$ cat config.mk
export PLATFORM = ihp-sg13g2
export DESIGN_NAME = fifo_reader
export DESIGN_NICKNAME = d
export VERILOG_FILES = /design/src/rtl/fifo_pkg.sv /design/src/rtl/fifo_reader_buf.sv /design/src/rtl/fifo_reader.sv
export SDC_FILE = /design/constraint.sdc
export NUM_CORES = 1
export LEC_CHECK = 0
export ABC_AREA = 1
export BUFFER_PORTS_ARGS = -buffer_cell sg13g2_buf_2
export CAP_MARGIN = 20
export CORE_MARGIN = 22
export CORE_UTILIZATION = 45
export DETAILED_ROUTE_END_ITERATION = 7
export PLACE_DENSITY_LB_ADDON = 0.05
export SETUP_SLACK_MARGIN = 0.15
export SLEW_MARGIN = 30
export SYNTH_ARGS = -nofsm -noshare
export SYNTH_HDL_FRONTEND = slang
export SYNTH_SLANG_ARGS = --single-unit
export TNS_END_PERCENT = 10
$ cat constraint.sdc
create_clock -name aclk -period 1.76 [get_ports aclk]
set_input_delay 0.352 -clock aclk [delete_from_list [all_inputs] [get_ports aclk]]
set_output_delay 0.352 -clock aclk [all_outputs]
set_load 0.01 [all_outputs]
$ cat src/rtl/fifo_pkg.sv
// Shared types and constants for the FIFO read-side streaming adapter.
package fifo_pkg;

  typedef enum logic [1:0] {
    IDLE = 2'd0,
    RUN  = 2'd1,
    STOP = 2'd2
  } rd_state_t;

  localparam int READ_LATENCY = 1;
  localparam int RD_BUF_DEPTH = 2;

endpackage

$ cat src/rtl/fifo_reader_buf.sv
// Two-entry in-order holding buffer between the FIFO read port and the output stream.
module fifo_reader_buf
  import fifo_pkg::*;
#(
  parameter int DATA_WIDTH = 8
) (
  input  logic                  clk_i,
  input  logic                  srst_i,
  input  logic                  push_i,
  input  logic [DATA_WIDTH-1:0] push_data_i,
  input  logic                  pop_i,
  output logic [DATA_WIDTH-1:0] head_o,
  output logic [1:0]            count_o
);

  logic [DATA_WIDTH-1:0] mem_q [RD_BUF_DEPTH];
  logic [DATA_WIDTH-1:0] mem_d [RD_BUF_DEPTH];
  logic                  rd_ptr_q, rd_ptr_d;
  logic                  wr_ptr_q, wr_ptr_d;
  logic [1:0]            count_q, count_d;

  // Push and pop may coincide; the occupancy check upstream keeps count within 0..2.
  always_comb begin
    mem_d    = mem_q;
    rd_ptr_d = rd_ptr_q;
    wr_ptr_d = wr_ptr_q;
    if (push_i) begin
      mem_d[wr_ptr_q] = push_data_i;
      wr_ptr_d        = ~wr_ptr_q;
    end else begin
      wr_ptr_d = wr_ptr_q;
    end
    if (pop_i) begin
      rd_ptr_d = ~rd_ptr_q;
    end else begin
      rd_ptr_d = rd_ptr_q;
    end
    count_d = count_q + {1'b0, push_i} - {1'b0, pop_i};
  end

  always_ff @(posedge clk_i) begin
    if (srst_i) begin
      for (int i = 0; i < RD_BUF_DEPTH; i++) begin
        mem_q[i] <= {DATA_WIDTH{1'b0}};
      end
      rd_ptr_q <= 1'b0;
      wr_ptr_q <= 1'b0;
      count_q  <= 2'd0;
    end else begin
      mem_q    <= mem_d;
      rd_ptr_q <= rd_ptr_d;
      wr_ptr_q <= wr_ptr_d;
      count_q  <= count_d;
    end
  end

  assign head_o  = mem_q[rd_ptr_q];
  assign count_o = count_q;

endmodule

$ cat src/rtl/fifo_reader.sv
// Pulls words from a one-cycle-latency FIFO and presents them as a valid/ready stream.
module fifo_reader
  import fifo_pkg::*;
#(
  parameter int DATA_WIDTH = 8,
  parameter int CNT_WIDTH  = 16
) (
  input  logic                  aclk,
  input  logic                  areset,
  input  logic                  enable,
  input  logic                  fifo_empty,
  output logic                  fifo_rd_en,
  input  logic [DATA_WIDTH-1:0] fifo_rd_data,
  output logic                  m_valid,
  input  logic                  m_ready,
  output logic [DATA_WIDTH-1:0] m_data,
  output logic                  drained,
  output logic [CNT_WIDTH-1:0]  beat_cnt,
  output logic [CNT_WIDTH-1:0]  starve_cnt
);

  rd_state_t               state_q, state_d;
  logic [READ_LATENCY-1:0] inflight_q, inflight_d;
  logic [CNT_WIDTH-1:0]    beat_cnt_q, beat_cnt_d;
  logic [CNT_WIDTH-1:0]    starve_cnt_q, starve_cnt_d;
  logic [DATA_WIDTH-1:0]   buf_head;
  logic [1:0]              buf_count;
  logic                    pop;
  logic [2:0]              occupancy;

  fifo_reader_buf #(
    .DATA_WIDTH (DATA_WIDTH)
  ) u_buf (
    .clk_i       (aclk),
    .srst_i      (areset),
    .push_i      (inflight_q[0]),
    .push_data_i (fifo_rd_data),
    .pop_i       (pop),
    .head_o      (buf_head),
    .count_o     (buf_count)
  );

  assign m_valid = ~areset & (buf_count != 2'd0);
  assign m_data  = areset ? {DATA_WIDTH{1'b0}} : buf_head;
  assign pop     = m_valid & m_ready;

  // Words held after this edge: buffered plus the one landing now, minus the one leaving.
  assign occupancy  = {1'b0, buf_count} + {2'b00, inflight_q[0]} - {2'b00, pop};
  assign fifo_rd_en = enable & ~fifo_empty & ~areset & (state_q != STOP) & (occupancy <= 3'd1);
  assign inflight_d = fifo_rd_en;
  assign drained    = ~areset & (state_q == IDLE) & ~enable;

  always_comb begin
    state_d = state_q;
    case (state_q)
      IDLE: begin
        if (enable) state_d = RUN;
        else        state_d = IDLE;
      end
      RUN: begin
        if (!enable) state_d = STOP;
        else         state_d = RUN;
      end
      STOP: begin
        if (enable)                                       state_d = RUN;
        else if ((occupancy == 3'd0) && !inflight_d[0])   state_d = IDLE;
        else                                              state_d = STOP;
      end
      default: state_d = IDLE;
    endcase
  end

  always_comb begin
    beat_cnt_d   = beat_cnt_q;
    starve_cnt_d = starve_cnt_q;
    if (pop) begin
      beat_cnt_d = beat_cnt_q + CNT_WIDTH'(1);
    end else begin
      beat_cnt_d = beat_cnt_q;
    end
    if ((state_q == RUN) && m_ready && !m_valid && (starve_cnt_q != {CNT_WIDTH{1'b1}})) begin
      starve_cnt_d = starve_cnt_q + CNT_WIDTH'(1);
    end else begin
      starve_cnt_d = starve_cnt_q;
    end
  end

  always_ff @(posedge aclk) begin
    if (areset) begin
      state_q      <= IDLE;
      inflight_q   <= {READ_LATENCY{1'b0}};
      beat_cnt_q   <= {CNT_WIDTH{1'b0}};
      starve_cnt_q <= {CNT_WIDTH{1'b0}};
    end else begin
      state_q      <= state_d;
      inflight_q   <= inflight_d;
      beat_cnt_q   <= beat_cnt_d;
      starve_cnt_q <= starve_cnt_d;
    end
  end

  assign beat_cnt   = beat_cnt_q;
  assign starve_cnt = starve_cnt_q;

endmodule

# == Yosys cells after proc, flatten, opt, wreduce, memory -nomap -nowiden ==
# Index checks and enable logic that the tools add are counted.
# word_totals
regBits,55
input_bits,13
out_inout_bits,43
word_cells,60
# classes
addsub,6
n_lt_le_gt_ge,4
n_eq_ne,4
mux,12
n_bitwise,15
n_reduce_logical,10
# op_table
cell,n
$mux 8,5
$add 16x1->16 const B,2
$bwmux 16,1
$ne 16x16->1 const B,1
$and 1x1->1,8
$demux 8 s1,1
$mux 2,3
$pmux 2 s3,1
$logic_and 1x1->1,5
$not 1->1,5
$ge 2x2->1 const B,2
$not 1->2,2
$add 2x1->3,1
$le 3x1->1 const B,1
$logic_not 3->1,1
$sub 3x1->3,1
$add 2x1->2,1
$eq 2x1->1 const B,1
$eq 2x2->1 const B,1
$logic_not 1->1,2
$logic_not 2->1,1
$lt 2x1->1 const B,1
$ne 2x2->1 const B,1
$reduce_bool 2->1,1
other kinds (2),2

# == Longest topological paths before layout ==
# logic_depth
ltp_word,11
mapped_depth,16
mapped_depth_nobuf,15

# == By module ==
# A second synthesis with hierarchy kept.
# unflattened
cells_unflattened,339
area_unflattened_um2,5245.4
# by_module_without_submodules
module,n_inst,cells_per_inst,area_each_um2,seq_area_each_um2
fifo_reader,1,239,3474.6,1714.6
fifo_reader_buf,1,100,1770.9,979.8

# == Worst setup path before layout ==
# Ideal clock, no wire load.
# synth_timing
path_type,input -> register
start,input areset
end,"register beat_cnt_q[15], in the netlist beat_cnt[15]"
setup_ns,0.120
arrival_time_ns,1.586
required_ns,1.640
path_slack_ns,0.055
stages,11
path_buffers,1
path_cell_list,buf_8 -> nor3_2 -> nand3_1 -> nor3_2 -> nand3_1 -> nor3_2 -> nand3_1 -> nor3_2 -> nand2_2 -> nand2b_2 -> nor2b_2
# synth_between
elab_chain_len,3
# synth_lines
element,line_no,rtl
start: declaration,fifo_reader.sv:9,"input logic areset,"
$not 1->1,fifo_reader.sv:43,assign m_valid = ~areset & (buf_count != 2'd0);
$and 1x1->1,fifo_reader.sv:43,
$and 1x1->1,fifo_reader.sv:45,assign pop = m_valid & m_ready;
end signal: assignment,fifo_reader.sv:92,beat_cnt_q <= {CNT_WIDTH{1'b0}};
end signal: assignment,fifo_reader.sv:97,beat_cnt_q <= beat_cnt_d;
end: declaration,fifo_reader.sv:24,"logic [CNT_WIDTH-1:0] beat_cnt_q, beat_cnt_d;"
# Parallel ways exist; a longest one is shown, timed or not.
# A chain may end at the register's enable or synchronous reset.

# == Worst setup path in the final report ==
# layout_timing
start,"register starve_cnt_q[1], in the netlist starve_cnt[1]"
end,"register starve_cnt_q[14], in the netlist starve_cnt[14]"
# layout_between
elab_chain_len,2
word_cells_on_any_way,3
classes_between,add/sub (1); eq/ne (1); reduce/logical (1)
# layout_lines
element,line_no,rtl
start: declaration,fifo_reader.sv:25,"logic [CNT_WIDTH-1:0] starve_cnt_q, starve_cnt_d;"
start signal: assignment,fifo_reader.sv:93,starve_cnt_q <= {CNT_WIDTH{1'b0}};
start signal: assignment,fifo_reader.sv:98,starve_cnt_q <= starve_cnt_d;
branches (longest 2 deep; another with $add 16x1->16),-,
# Parallel ways; which one is timed is not known.

==> impl_metrics.env <==
export IMPL_rows=27
export IMPL_synth_comb_area_leader="simple AND/OR/NAND/NOR gates"
export IMPL_drcViolationCount=0
export IMPL_synthTopCellsByCount="dfrbpq_1 (55), inv_1 (53), nor2_1 (44)"
export IMPL_synth_compound_area_share_pct=11.90
export IMPL_ys_ff_latch=55
export IMPL_grt_usage_pct=5.520
export IMPL_tightest_slew_ns=0.2431
export IMPL_fin_worst_skew_ns=0.003615
export IMPL_via_per_inst=4.852
export IMPL_dp_slack_ns=-0.03262
export IMPL_ir_drop_v=0.003983
export IMPL_wl_metal2_mm=4.946
export IMPL_period_needed_ns=1.598
export IMPL_grt_max_degree=9
export IMPL_critical_path_arrival_ns=1.71
export IMPL_ioPinCount=56
export IMPL_clock_latency_ns=0.23
export IMPL_yosys_area_top_type="dfrbpq_1"
export IMPL_wl_mm=8.654
export IMPL_cts_sinks=55
export IMPL_taps=0
export IMPL_r2r_start="starve_cnt[1]"
export IMPL_place_area_sq_um=6051
export IMPL_drv_fanout=0
export IMPL_synthCells=337
export IMPL_dr_wl_metal4_um=128
export IMPL_cap_violations=0
export IMPL_setup_violations=0
export IMPL_p_per_area_nw_per_um2=365.9
export IMPL_synthTopCellsByArea="dfrbpq_1 (54%), a21oi_1 (7.2%), nor2_1 (6.3%)"
export IMPL_synth_distinct_cells=22
export IMPL_coreArea_sq_um=10780
export IMPL_wl_per_cell_um=17.73
export IMPL_critPathBufInv=2
export IMPL_rsz0062_at_grt="true"
export IMPL_antenna_found_initial=0
export IMPL_worstPathCellList="nand2_2, nor2_2, nand2_2, nor2_2, nand2_2, nor2_2, nand2_2, nor2_2, nand4_1, nor3_2, buf_1, buf_1, nand3_1, nor2_1, nor3_1"
export IMPL_n_fill_cell=639
export IMPL_finalHoldViolations=0
export IMPL_slowest_delay_ns=0.21
export IMPL_slowest_stage="dfrbpq_1"
export IMPL_crit_type="reg -> reg"
export IMPL_hold_path_startpoint="enable"
export IMPL_globalplace_congestion=0.4957
export IMPL_crit_path_start_kind="register"
export IMPL_yosysTopAreaCellShare_pct=53.57
export IMPL_cts_buffer_depth=2
export IMPL_fin_crit_sh_pct=90.78
export IMPL_synth_xor_area_share_pct=0.8658
export IMPL_cp_end_kind="register"
export IMPL_crit_start="starve_cnt[1]"
export IMPL_slew_headroom_pct=90.31
export IMPL_drt_first_pass_iters=4
export IMPL_nets=502
export IMPL_ant_nets=0
export IMPL_netlist_area_sq_um=5030
export IMPL_clk_pin_slew_ns=0.05
export IMPL_final_cells=488
export IMPL_max_freq_mhz=625.9
export IMPL_cp_data_required_time_ns=1.87
export IMPL_synth_simple_area_share_pct=24.93
export IMPL_yosysWarnings=1
export IMPL_muxShareOfSynthArea_pct=0
export IMPL_cts_tree="done"
export IMPL_first_global_vias=2441
export IMPL_status="completed"
export IMPL_holdBufCountCts=0
export IMPL_syn_area_per_cell_sq_um=14.92
export IMPL_vias=2368
export IMPL_drive_gt1_share_pct=20.90
export IMPL_start_util_pct=46.67
export IMPL_die_h_um=149.7
export IMPL_cts_root_buf="buf_4"
export IMPL_path_delay_family="simple AND/OR/NAND/NOR gates"
export IMPL_die_x_um=149.7
export IMPL_dr_first_iter_drc_count=81
export IMPL_n_antenna_cell=0
export IMPL_worst_slack_ns=0.1624
export IMPL_stdcell_area_sq_um=6332
export IMPL_cp_max_fo=3
export IMPL_io_buffer_count=55
export IMPL_power_leakage_nw=295.0
export IMPL_hold_class="in -> reg"
export IMPL_synth_most_common_cell="dfrbpq_1"
export IMPL_area_growth_pct=25.90
export IMPL_slew_viol_final=0
export IMPL_htree_num_levels=3
export IMPL_yosys_most_used_dff="dfrbpq_1"
export IMPL_dr_wl_metal3_mm=3.578
export IMPL_die_area_sq_um=22420
export IMPL_numCtsBuffers=9
export IMPL_overflow=0
export IMPL_place_hpwl_mm=6.805
export IMPL_ys_seq_area_share_pct=53.57
export IMPL_place_inst=465
export IMPL_grt_first_pass_wirelength_mm=13.99
==> registers in the layout (all words and copies together) (netlist names) <==
register,flops
beat_cnt,16
starve_cnt,16
u_buf.mem_q,16
state_q,2
u_buf.count_o,2
inflight_q,1
u_buf.rd_ptr_q,1
u_buf.wr_ptr_q,1
==> layer usage <==
| metal | GRT usage, % | share of wire, % | vias up |
|---|---|---|---|
| Metal2 | 14.81 | 57 | 974 |
| Metal1 | - | - | 1371 |
| Metal3 | 8.040 | 41 | 23 |
| Metal5 | 0 | 0 | - |
| Metal4 | 0.1055 | 1.5 | 0 |
==> worst paths after layout <==
kind                          to  slack [ns]  depth (start not counted)
setup reg to reg  starve_cnt[14]        0.16                         15
hold reg to reg   u_buf.mem_q[3]        0.30                          2
setup / recovery  starve_cnt[14]        0.16                         15
hold / removal        state_q[1]        0.25                          2
==> placed cells by master (no fill, tap or decap), drive strengths merged <==
master	n
tiehi	55
nand2b	4
nor3	24
inv	54
xnor2	3
nor2b	4
o21ai	26
nand4	1
dfrbpq	55
nor4	4
nand3	12
buf	109
a21oi	40
nand2	49
nor2	48
==> stage by stage <==
| stage | power, W | hold slack (ns) | utilization (%) | TNS, ns |
|---|---|---|---|---|
| 2_1_floorplan | 0.001844 | 0.2692 | - | 0 |
| 3_3_place_gp | 0.001895 | 0.2813 | 56.14 | 0 |
| 3_5_place_dp | 0.001896 | 0.2853 | 56.14 | -0.03262 |
| 4_1_cts | 0.002344 | 0.2365 | 57.63 | 0 |
| 5_1_grt | 0.002406 | 0.2193 | 58.75 | -0.02685 |
| 6_report | 0.002317 | 0.2532 | 58.75 | 0 |
==> area by class of cell <==
cell class	instances	area (sq um)	share of cell area (%)
clock buffers	9	130.6	2.063
clock inverters	1	5.443	0.08596
inverters	53	288.5	4.556
multi-input cells	215	1931	30.49
flip-flops and latches	55	2703	42.69
tie cells	55	399.2	6.304
repair buffers	100	874.5	13.81
==> cells by family (layout without fill, tap and decap cells) <==
logic type	Yosys count	count (layout)
simple gates	146	146
compound gates	66	66
buf+inv	66	163
flops	55	55
xor+xnor	3	3
other cells	1	55
==> repair_timing <==
item	CTS	global route
pin swaps	0	10
endpoints found under the setup margin	13	22
setup buffers	1	12
cloned	0	0
resized for setup	3	12
==> power breakdown <==
| part | internal [W] | switching, W |
|---|---|---|
| Clock | 0.000190 | 0.000250 |
| Combinational | 0.0000560 | 0.0000850 |
| Sequential | 0.00172 | 0.0000130 |
| Total | 0.00197 | 0.000348 |
(Power assumes the default switching activity.)
